### src/rtl/systemizer_pkg.sv
// Shared types, op codes and size helpers for the two-pass systemizer sequencer.
package systemizer_pkg;

  localparam int unsigned OP_W = 2;

  localparam logic [OP_W-1:0] OP_IDLE = 2'b00;
  localparam logic [OP_W-1:0] OP_ELIM = 2'b01;

  typedef enum logic [1:0] {
    ST_IDLE  = 2'd0,
    ST_LEFT  = 2'd1,
    ST_RIGHT = 2'd2,
    ST_END   = 2'd3
  } state_t;

  function automatic int unsigned nb_left(input int unsigned n, input int unsigned l);
    return (l + n - 1) / n;
  endfunction

  function automatic int unsigned nb_total(input int unsigned n, input int unsigned k);
    return (k + n - 1) / n;
  endfunction

  // Wide enough to hold NB_K, so the last block index never wraps.
  function automatic int unsigned blk_width(input int unsigned n, input int unsigned k);
    return $clog2(nb_total(n, k) + 1);
  endfunction

endpackage

### src/rtl/systemizer_seq_if.sv
// Handshake between the sequencer (master) and the phase engine (slave).
interface systemizer_seq_if #(
  parameter int unsigned BW = 5
);
  logic          phase_start;
  logic [BW-1:0] phase_block;
  logic          phase_last;
  logic          phase_partial;
  logic          phase_done;
  logic          phase_fail;

  modport master (
    output phase_start, phase_block, phase_last, phase_partial,
    input  phase_done, phase_fail
  );

  modport slave (
    input  phase_start, phase_block, phase_last, phase_partial,
    output phase_done, phase_fail
  );
endinterface

### src/rtl/systemizer_wdt.sv
// Watchdog counter: cleared on each phase start, counts while waiting, flags expiry.
module systemizer_wdt #(
  parameter int unsigned WDT_CYCLES = 65535
) (
  input  logic clk,
  input  logic rst,
  input  logic clr,
  input  logic en,
  output logic expire_c
);
  localparam int unsigned CW = $clog2(WDT_CYCLES + 1);

  logic [CW-1:0] cnt_q;

  // Expires on the last waiting cycle so the registered fail lands WDT_CYCLES after start.
  assign expire_c = en && (cnt_q == CW'(WDT_CYCLES - 1));

  always_ff @(posedge clk or negedge rst) begin
    if (!rst) begin
      cnt_q <= '0;
    end else if (clr) begin
      cnt_q <= '0;
    end else if (en && !expire_c) begin
      cnt_q <= cnt_q + CW'(1);
    end
  end
endmodule

### src/rtl/systemizer_seq.sv
// Two-pass phase sequencer: left L x L blocks, then optionally the right (K-L) columns.
// Define SYSTEMIZER_WDT_EN to build the phase watchdog; otherwise timeout stays 0.
module systemizer_seq
  import systemizer_pkg::*;
#(
  parameter int unsigned N          = 20,
  parameter int unsigned L          = 200,
  parameter int unsigned K          = 400,
  parameter int unsigned RIGHT_PASS = 1,
  parameter int unsigned WDT_CYCLES = 65535
) (
  input  logic            clk,
  input  logic            rst,
  input  logic            start,
  input  logic            abort,
  output logic            busy,
  output logic            done,
  output logic            success,
  output logic            fail,
  output logic            timeout,
  output logic [OP_W-1:0] gen_left_op,
  output logic [OP_W-1:0] gen_right_op,
  systemizer_seq_if.master ph
);
  localparam int unsigned NB_L = nb_left(N, L);
  localparam int unsigned NB_K = nb_total(N, K);
  localparam int unsigned BW   = blk_width(N, K);

  localparam logic [BW-1:0] LAST_L  = BW'(NB_L - 1);
  localparam logic [BW-1:0] LAST_K  = BW'(NB_K - 1);
  localparam logic [BW-1:0] FIRST_R = BW'(NB_L);
  localparam bit DO_RIGHT = (RIGHT_PASS != 0) && (NB_K > NB_L);
  localparam bit PART_L   = (L % N) != 0;
  localparam bit PART_K   = (K % N) != 0;

  state_t          state_q, state_d;
  logic [BW-1:0]   block_q, block_d;
  logic            busy_d, done_d, success_d, fail_d, timeout_d;
  logic            ps_d, last_d, part_d;
  logic [OP_W-1:0] lop_d, rop_d;
  logic            waiting_c, at_last_c, term_fail_c, wdt_expire_c;

  assign waiting_c   = (state_q == ST_LEFT) || (state_q == ST_RIGHT);
  assign at_last_c   = (state_q == ST_LEFT) ? (block_q == LAST_L) : (block_q == LAST_K);
  assign term_fail_c = ph.phase_fail || wdt_expire_c;
  assign ph.phase_block = block_q;

`ifdef SYSTEMIZER_WDT_EN
  systemizer_wdt #(.WDT_CYCLES(WDT_CYCLES)) u_wdt (
    .clk      (clk),
    .rst      (rst),
    .clr      (ps_d),
    .en       (waiting_c),
    .expire_c (wdt_expire_c)
  );
`else
  logic unused_wdt;
  assign wdt_expire_c = 1'b0;
  assign unused_wdt   = ^WDT_CYCLES;
`endif

  // Next state plus next values of every registered output.
  always_comb begin
    state_d   = state_q;
    block_d   = block_q;
    done_d    = 1'b0;
    ps_d      = 1'b0;
    success_d = success;
    fail_d    = fail;
    timeout_d = timeout;
    if (abort) begin
      state_d = ST_IDLE;
      block_d = '0;
    end else begin
      unique case (state_q)
        ST_IDLE: begin
          if (start) begin
            state_d   = ST_LEFT;
            block_d   = '0;
            ps_d      = 1'b1;
            success_d = 1'b0;
            fail_d    = 1'b0;
            timeout_d = 1'b0;
          end
        end
        ST_LEFT, ST_RIGHT: begin
          // Fail (engine or watchdog) wins over a coincident done; block is held.
          if (term_fail_c) begin
            state_d   = ST_IDLE;
            done_d    = 1'b1;
            fail_d    = 1'b1;
            timeout_d = wdt_expire_c;
          end else if (ph.phase_done) begin
            if (!at_last_c) begin
              block_d = block_q + BW'(1);
              ps_d    = 1'b1;
            end else if ((state_q == ST_LEFT) && DO_RIGHT) begin
              state_d = ST_RIGHT;
              block_d = FIRST_R;
              ps_d    = 1'b1;
            end else begin
              state_d = ST_END;
            end
          end
        end
        ST_END: begin
          state_d   = ST_IDLE;
          block_d   = '0;
          done_d    = 1'b1;
          success_d = 1'b1;
        end
        default: state_d = ST_IDLE;
      endcase
    end
    busy_d = (state_d != ST_IDLE);
    lop_d  = (state_d == ST_LEFT)  ? OP_ELIM : OP_IDLE;
    rop_d  = (state_d == ST_RIGHT) ? OP_ELIM : OP_IDLE;
    last_d = ((state_d == ST_LEFT)  && (block_d == LAST_L)) ||
             ((state_d == ST_RIGHT) && (block_d == LAST_K));
    part_d = last_d && (((state_d == ST_LEFT) && PART_L) || ((state_d == ST_RIGHT) && PART_K));
  end

  always_ff @(posedge clk or negedge rst) begin
    if (!rst) begin
      state_q <= ST_IDLE;
      block_q <= '0;
    end else begin
      state_q <= state_d;
      block_q <= block_d;
    end
  end

  always_ff @(posedge clk or negedge rst) begin
    if (!rst) begin
      busy             <= 1'b0;
      done             <= 1'b0;
      success          <= 1'b0;
      fail             <= 1'b0;
      timeout          <= 1'b0;
      gen_left_op      <= OP_IDLE;
      gen_right_op     <= OP_IDLE;
      ph.phase_start   <= 1'b0;
      ph.phase_last    <= 1'b0;
      ph.phase_partial <= 1'b0;
    end else begin
      busy             <= busy_d;
      done             <= done_d;
      success          <= success_d;
      fail             <= fail_d;
      timeout          <= timeout_d;
      gen_left_op      <= lop_d;
      gen_right_op     <= rop_d;
      ph.phase_start   <= ps_d;
      ph.phase_last    <= last_d;
      ph.phase_partial <= part_d;
    end
  end
endmodule
### src/flat_wrapper.sv
// flat-port wrapper written by rule: the top's interface ports become plain ports
module systemizer_seq_flat import systemizer_pkg::*;
#(
  parameter int unsigned N          = 20,
  parameter int unsigned L          = 200,
  parameter int unsigned K          = 400,
  parameter int unsigned RIGHT_PASS = 1,
  parameter int unsigned WDT_CYCLES = 65535
)
  (clk, rst, start, abort, busy, done, success, fail, timeout, gen_left_op, gen_right_op, ph_phase_start, ph_phase_block, ph_phase_last, ph_phase_partial, ph_phase_done, ph_phase_fail);
  systemizer_seq_if ph_i ();
  input  logic clk;
  input  logic rst;
  input  logic start;
  input  logic abort;
  output logic busy;
  output logic done;
  output logic success;
  output logic fail;
  output logic timeout;
  output logic [OP_W-1:0] gen_left_op;
  output logic [OP_W-1:0] gen_right_op;
  output wire logic [$bits(ph_i.phase_start)-1:0] ph_phase_start;
  output wire logic [$bits(ph_i.phase_block)-1:0] ph_phase_block;
  output wire logic [$bits(ph_i.phase_last)-1:0] ph_phase_last;
  output wire logic [$bits(ph_i.phase_partial)-1:0] ph_phase_partial;
  input wire logic [$bits(ph_i.phase_done)-1:0] ph_phase_done;
  input wire logic [$bits(ph_i.phase_fail)-1:0] ph_phase_fail;
  assign ph_phase_start = ph_i.phase_start;
  assign ph_phase_block = ph_i.phase_block;
  assign ph_phase_last = ph_i.phase_last;
  assign ph_phase_partial = ph_i.phase_partial;
  assign ph_i.phase_done = ph_phase_done;
  assign ph_i.phase_fail = ph_phase_fail;
  systemizer_seq #(.N(N), .L(L), .K(K), .RIGHT_PASS(RIGHT_PASS), .WDT_CYCLES(WDT_CYCLES)) u_core (.clk(clk), .rst(rst), .start(start), .abort(abort), .busy(busy), .done(done), .success(success), .fail(fail), .timeout(timeout), .gen_left_op(gen_left_op), .gen_right_op(gen_right_op), .ph(ph_i));
endmodule
### config.mk
export PLATFORM = asap7
export DESIGN_NAME = systemizer_seq_flat
export DESIGN_NICKNAME = d
export VERILOG_FILES = /design/src/rtl/systemizer_pkg.sv /design/src/rtl/systemizer_seq_if.sv /design/src/rtl/systemizer_wdt.sv /design/src/rtl/systemizer_seq.sv /design/src/flat_wrapper.sv
export SDC_FILE = /design/constraint.sdc
export NUM_CORES = 1
export LEC_CHECK = 0
export BUFFER_PORTS_ARGS = -buffer_cell BUFx3_ASAP7_75t_R
export CAP_MARGIN = 20
export CORE_ASPECT_RATIO = 1.75
export CORE_MARGIN = 1
export CORE_UTILIZATION = 30
export CORNER = TC
export DETAILED_ROUTE_END_ITERATION = 6
export GPL_TIMING_DRIVEN = 0
export PLACE_DENSITY = 0.51
export SLEW_MARGIN = 40
export SYNTH_ARGS = -nofsm -noshare
export SYNTH_HDL_FRONTEND = slang
export SYNTH_SLANG_ARGS = --single-unit
### constraint.sdc
# times in ps, capacitances in fF
create_clock -name clk -period 283 [get_ports clk]
set_clock_uncertainty 10 [all_clocks]
set_input_delay 28.3 -clock clk [delete_from_list [all_inputs] [get_ports clk]]
set_output_delay 28.3 -clock clk [all_outputs]
set_load 2 [all_outputs]
==> flow_metrics.tcl, run 1 <==
set metrics [dict create \
    hold_viol_final 0 \
    syn_area_um2 15.4 \
    root_buffer "BUFx2" \
    grt_max_degree 16 \
    post_drt_wl_per_cell_um 1.42 \
    cts_buffers 3 \
    ys_seq_area_frac 0.369 \
    period_minus_slack_ps 308 \
    drv_cap 0 \
    clock_latency_ps 43 \
    path_cells "BUFx12 > INVx6 > OA211x2 > AND4x1 > OA31x2 > AND5x1 > OA211x2" \
    placed_cell_area_um2 19.8 \
    cts_max_level 1 \
    io_buffers 17 \
    multi_input_area_um2 7.96 \
    crit_required_ps 299 \
    crit_top_cell "OA211x2" \
    drc_errors 0 \
    vias 1215 \
    grt_pass1_vias 1181 \
    grt_overflow 0 \
    relSlewSlack 0.790 \
    die_area_um2 85.1 \
    violations "setup timing" \
    synth.top_cells.by_area "DFFASRHQNx1 37%, INVx1 4.8%, XNOR2x2 4.2%" \
    drtPass1Iterations 2 \
    crit_type "flop to flop" \
    worstSetupEndpointType "flop" \
    cpPeakStageDelay_ps 71 \
    ioPinCount 23 \
    hold_path_class "input pin to flop" \
    async_reset_ff_frac 1.00 \
    syn_to_final_growth_pct 39.1 \
    nets 176 \
    yosys_warnings 1 \
    synth_area_leader_cell "DFFASRHQNx1" \
    drive_gt1_frac 0.467 \
    gp_congestion 0.532 \
    rsz0062_at_grt "true" \
    path_buf_inv 2 \
    coreArea_um2 49.1 \
    rows 34 \
    regArea_um2 5.69 \
    vdd_drop_max_mv 2.08 \
    clock.fmax_ghz 3.25 \
    p_leak_nw 18.5 \
    drv_slew 0 \
    start_kind "flop" \
    drt-total-wl_um 336 \
    worst_hold_slack_ps 2.38 \
    drtIter0Drc 15 \
    finalSetupViolations 1 \
    fin_area_um2 21.4 \
    synthCells 118 \
    diodes 0 \
    worst_slack_ps -25.1 \
    post_synth.cell_area_avg_um2 0.130 \
    run_status "finished with violations" \
    die_y_um 11.5 \
    power.total_w 0.000100 \
    yosysMostFrequentCell "INVx1" \
    crit_path_max_fanout 6 \
    worstMarginPinSlew_ps 67.2 \
    fin_crit_sh 1.09 \
    tritoncts "built" \
    netlist.area_leader.share 0.369 \
    hpwlAfterDp_um 266 \
    ys_ff_latch 15 \
    synthDistinctLibCells 38 \
    cp_top_family "compound AO/OA/AOI/OAI gates" \
    grt_pass1_wl_um 553 \
    fin_util 0.436 \
    fp.dieW_um 7.42 \
    initial_core_util 0.314 \
    synthFlopType "DFFASRHQNx1" \
    ant_nets 0 \
    clk_pin_slew_worst_paths_ps 27 \
    fillers 277 \
    yosys-top-cells-count "17 x INVx1, 15 x DFFASRHQNx1, 6 x AND2x2" \
    grt_usage 0.0501 \
    crit_slowest_cell "DFFASRHQNx1" \
    setup_tns_ps -25.1 \
    clock-sinks 15 \
    vias_per_cell 5.13 \
    cts_buffer_depth 2 \
    cp.arrival_ps 325 \
    powerDensity_mw_per_mm2 4680 \
]
==> stage by stage <==
stage                     std cells  setup slack [ps]
after global placement          220             -26.5
final                           237             -25.1
after CTS                       237             -23.6
after floorplan                 135             -13.1
after detailed placement        220             -26.8
after global routing            237             -33.6
==> registers in the layout (all words and copies together), names as in the netlist <==
register               flops
u_core.busy                1
u_core.done                1
u_core.fail                1
u_core.gen_left_op         1
u_core.gen_right_op        1
u_core.ph.phase_block      5
u_core.ph.phase_last       1
u_core.ph.phase_start      1
u_core.state_q             2
u_core.success             1
==> worst reg2reg max path, stage by stage, from the launching register on <==
cell	delay [ps]
DFFASRHQNx1	71
BUFx12	34
INVx6	9
OA211x2	33
AND4x1	36
OA31x2	34
AND5x1	38
OA211x2	27
==> routing by layer <==
metal,GRT usage,wire [µm],vias up
M2,0.0948,116,663
M3,0.112,189,58
M6,0,0,0
M7,0,0,-
M4,0.00804,15,10
M1,-,-,484
M5,0.0255,14,0
==> path summary, 6_finish.rpt <==
check                                   from                       end  slack (ps)  cells past startpoint
max reg2reg                u_core.state_q[1]      u_core.ph.phase_last         -25                      7
max                        u_core.state_q[1]      u_core.ph.phase_last         -25                      7
min                                    abort  u_core.ph.phase_block[2]           2                      3
min reg2reg                      u_core.fail               u_core.fail          66                      2
min in group asynchronous                rst               u_core.fail           5                      3
max in group asynchronous                rst  u_core.ph.phase_block[4]         235                      3
==> layout by cell type, fill, tap and decap left out, types with 3 or more instances in the layout <==
cell type	instances
AO21x1	5
INVx2	4
AND3x1	5
NAND2x1	3
AOI21x1	3
TIELOx1	4
BUFx3	26
INVx1	17
OA21x2	5
XNOR2x2	4
BUFx2	12
AND4x1	3
NOR2x1	5
OA211x2	4
DFFASRHQNx1	15
OR2x2	3
TIEHIx1	15
AND2x2	6
OR3x1	5
==> power by group <==
part	internal (W)	leakage, nW	switching (W)
Sequential	0.0000389	2.20	0.000000871
Combinational	0.0000113	16.0	0.0000152
Clock	0.0000144	0.273	0.0000194
Total	0.0000647	18.5	0.0000355
==> what timing repair did <==
item | in CTS | in global routing
gates resized for setup | 1 | 0
endpoints found under the hold margin | 17 | 0
pin swaps | 5 | 2
setup buffers | 9 | 0
hold buffers | 4 | 0
endpoints found under the setup margin | 1 | 1
==> cell families after synthesis <==
kind of cell	Yosys count	synth area share
and+or+nand+nor	39	0.241
other	2	0.00568
xor gates and xnor gates	4	0.0417
buffers and inverters	31	0.131
AOI/OAI and AO/OA	26	0.203
adders and majority gates	1	0.00852
DFF	15	0.369
==> area by class of cell <==
class                           instances  share of cell area
Buffer                                  8              0.0408
Clock buffer                            4              0.0136
Tap cell                               68              0.0926
Multi-Input combinational cell         70               0.372
Sequential cell                        15               0.265
Timing Repair Buffer                   30               0.123
Inverter                               23              0.0545
Tie cell                               19              0.0388
No activity file was read; power rests on OpenSTA's default activity.
==> run 2, diff against run 1 <==
--- a/config.mk
+++ b/config.mk
@@ -5,15 +5,16 @@
 export SDC_FILE = /design/constraint.sdc
 export NUM_CORES = 1
 export LEC_CHECK = 0
+export ABC_AREA = 1
 export BUFFER_PORTS_ARGS = -buffer_cell BUFx3_ASAP7_75t_R
 export CAP_MARGIN = 20
-export CORE_ASPECT_RATIO = 1.75
 export CORE_MARGIN = 1
 export CORE_UTILIZATION = 30
 export CORNER = TC
 export DETAILED_ROUTE_END_ITERATION = 6
 export GPL_TIMING_DRIVEN = 0
 export PLACE_DENSITY = 0.51
+export SKIP_LAST_GASP = 1
 export SLEW_MARGIN = 40
 export SYNTH_ARGS = -nofsm -noshare
 export SYNTH_HDL_FRONTEND = slang
==> run 2 against run 1 <==
  * The run still ends with setup timing unresolved
  * Non-clock buffer count increased by 2
  * Via count decreased by 3.6%
  * Clock-buffer cell count unchanged
  * Final cell count decreased by 2.1%
  * Global-route usage decreased by 0.42 points
  * Register-to-register slack improved by 11 ps
  * Die area decreased by 0.88%
  * Utilization decreased by 1.4 points
  * First-iteration DRC count decreased by 40%
  * Sequential power increased by 3%
  * Wire length decreased by 10%
  * Setup slack improved by 11 ps
==> flow_metrics.tcl, run 2 <==
set metrics [dict create \
    run_status "finished with violations" \
    violations "setup timing" \
    crit_required_ps 300 \
    p_sw_frac 0.374 \
    drtIter0Drc 9 \
    crit_top_cell "AOI21x1" \
    drt-total-wl_um 301 \
    clk_pin_slew_worst_paths_ps 27 \
    drv_slew 0 \
    dp.cells 211 \
    netlist.area_leader.share 0.367 \
    stdcell_count 232 \
    synth_area_leader_cell "DFFASRHQNx1" \
    drtPass1Iterations 3 \
    cts_max_level 1 \
    comb_power_share 0.288 \
    grt_max_degree 16 \
    gp_congestion 0.483 \
    ioPinCount 23 \
    synthCells 125 \
    post_synth.cell_area_avg_um2 0.124 \
    die_y_um 9.18 \
    relSlewSlack 0.777 \
    async_reset_ff_frac 1.00 \
    syn_area_um2 15.5 \
    nets 187 \
    worstMarginPinSlew_ps 71.3 \
    fin_util 0.422 \
    yosysMostFrequentCell "INVx1" \
    drive_gt1_frac 0.333 \
    rsz0062_at_grt "true" \
    ys_ff_latch 15 \
    synthFlopType "DFFASRHQNx1" \
    p_leak_nw 17.3 \
    cts_buffers 3 \
    fp.dieW_um 9.18 \
    clkPwrFrac 0.327 \
    period_minus_slack_ps 297 \
    cpPeakStageDelay_ps 81 \
    synth.top_cells.by_area "DFFASRHQNx1 37%, NAND2x1 9.0%, NOR2x1 8.5%" \
    worst_slack_ps -14.3 \
    hold_viol_final 0 \
    grt_pass1_wl_um 494 \
    io_buffers 17 \
    start_kind "flop" \
    cp_top_family "flip-flops" \
    hpwlAfterDp_um 231 \
    drt-m2-wl_um 120 \
    fin_crit_sh 1.05 \
    drc_errors 0 \
    cts_buffer_depth 2 \
    coreArea_um2 50.0 \
    yosys-top-cells-count "25 x INVx1, 16 x NAND2x1, 15 x DFFASRHQNx1, 15 x NOR2x1, 11 x OAI21x1" \
    synthDistinctLibCells 29 \
    fillers 283 \
    path_buf_inv 1 \
    vias 1171 \
    grt_usage 0.0459 \
    pwr-share-seq 0.385 \
    die_area_um2 84.3 \
    mostFrequentLayoutCell "BUFx3" \
    root_buffer "BUFx2" \
    worstSetupEndpointType "flop" \
    hold_path_class "input pin to flop" \
    yosys_warnings 1 \
    final_cell_mix "31 x BUFx3, 22 x INVx1, 16 x NAND2x1" \
    drv_cap 0 \
    vias_per_cell 5.05 \
    syn_to_final_growth_pct 36.5 \
    m4_length_um 22 \
    grt_pass1_vias 1054 \
    diodes 0 \
    initial_core_util 0.309 \
    path_cells "XOR2x2 > INVx4 > OR3x1 > AOI21x1 > AND2x4 > NAND2x1 > AOI21x1" \
    powerDensity_mw_per_mm2 5030 \
    crit_type "flop to flop" \
    crit_slowest_cell "DFFASRHQNx1" \
    post_drt_wl_per_cell_um 1.30 \
    grt_overflow 0 \
    largest_reg_flops 5 \
    clock.fmax_ghz 3.36 \
    clock-sinks 15 \
    ys_seq_area_frac 0.367 \
    rows 26 \
    ant_nets 0 \
    vdd_drop_max_mv 1.14 \
    crit_path_max_fanout 7 \
    finalSetupViolations 2 \
    internal_power_w 0.0000665 \
    tritoncts "built" \
    p_sw_w 0.0000397 \
    clock_latency_ps 43 \
    wl_m3_um 145 \
    cp.arrival_ps 314 \
]
==> run 2: changes by cell type after synthesis, moves of 3 or more <==
cell,delta
NAND2x1,+13
NOR2x1,+10
OAI21x1,+9
INVx1,+8
AND2x2,-5
AND5x1,-4
NAND3x1,+4
OA21x2,-4
XNOR2x2,-4
AND4x1,-3
AOI21x1,+3
INVx2,-3
OA211x2,-3
OR3x1,-3
==> run 2: layout make-up <==
cell class | instances | area (µm²) | area share
Buffer | 6 | 0.554 | 0.0262
Sequential cell | 15 | 5.69 | 0.269
Tap cell | 52 | 1.52 | 0.0717
Clock buffer | 4 | 0.292 | 0.0138
Multi-Input combinational cell | 75 | 8.05 | 0.381
Timing Repair Buffer | 34 | 2.93 | 0.139
Inverter | 27 | 1.28 | 0.0607
Tie cell | 19 | 0.831 | 0.0393
==> run 2: path summary, 6_finish.rpt <==
| path | start | endpoint | slack (ps) | cells after the start |
|---|---|---|---|---|
| min reg2reg | u_core.success | u_core.success | 58 | 2 |
| max reg2reg | u_core.state_q[0] | u_core.ph.phase_last | -14 | 7 |
| max | u_core.state_q[0] | u_core.ph.phase_last | -14 | 7 |
| min | abort | u_core.success | 5 | 3 |
| max in group asynchronous | rst | u_core.ph.phase_block[4] | 233 | 3 |
| min in group asynchronous | rst | u_core.state_q[1] | 6 | 3 |
==> run 2: layer usage <==
| layer | GRT usage | share of wire |
|---|---|---|
| M7 | 0 | 0 |
| M6 | 0 | 0 |
| M5 | 0.0165 | 0.043 |
| M4 | 0.0196 | 0.073 |
| M3 | 0.0872 | 0.48 |
| M2 | 0.101 | 0.40 |
==> run 2: power by group through the flow <==
| stage | clock network (W) | logic [W] | registers, W |
|---|---|---|---|
| 2_1_floorplan | 0 | 0.0000187 | 0.0000422 |
| 3_3_place_gp | 0 | 0.0000260 | 0.0000423 |
| 3_5_place_dp | 0 | 0.0000260 | 0.0000423 |
| 4_1_cts | 0.0000358 | 0.0000280 | 0.0000409 |
| 5_1_grt | 0.0000380 | 0.0000323 | 0.0000409 |
| 6_report | 0.0000347 | 0.0000306 | 0.0000409 |
==> run 2: per-stage QoR <==
| step | worst slack (ps) | hold slack [ps] | setup TNS [ps] | instance area, µm² | total power, W |
|---|---|---|---|---|---|
| global route | -22.9 | 4.71 | -35.4 | 21.1 | 0.000111 |
| global placement | -20.6 | 21.6 | -26.2 | 19.3 | 0.0000683 |
| finish | -14.3 | 5.48 | -15.3 | 21.1 | 0.000106 |
| CTS | -14.1 | 4.97 | -16.5 | 20.1 | 0.000105 |
| floorplan | -2.28 | -2.86 | -2.28 | 16.3 | 0.0000608 |
| detailed placement | -21.4 | 21.3 | -30.4 | 19.3 | 0.0000683 |
==> run 2: timing repair <==
action,4_1_cts,5_1_grt
pin swaps,1,7
setup endpoints to repair,2,2
hold buffers,3,0
hold endpoints to repair,20,0
setup buffers,4,10
gates resized for setup,0,1
==> run 2: kinds of logic after synthesis <==
family / Yosys count / synth area share
flip-flops: 15 / 0.367
XOR/XNOR: 1 / 0.0104
other: 2 / 0.00565
AO/OA/AOI/OAI: 24 / 0.174
AND/OR/NAND/NOR: 50 / 0.327
buffers and inverters: 33 / 0.116
==> run 2: worst min-delay path: cells and delay by family <==
family                 cells  cell delay, ps
AO/OA/AOI/OAI              1              10
buffers and inverters      2              37
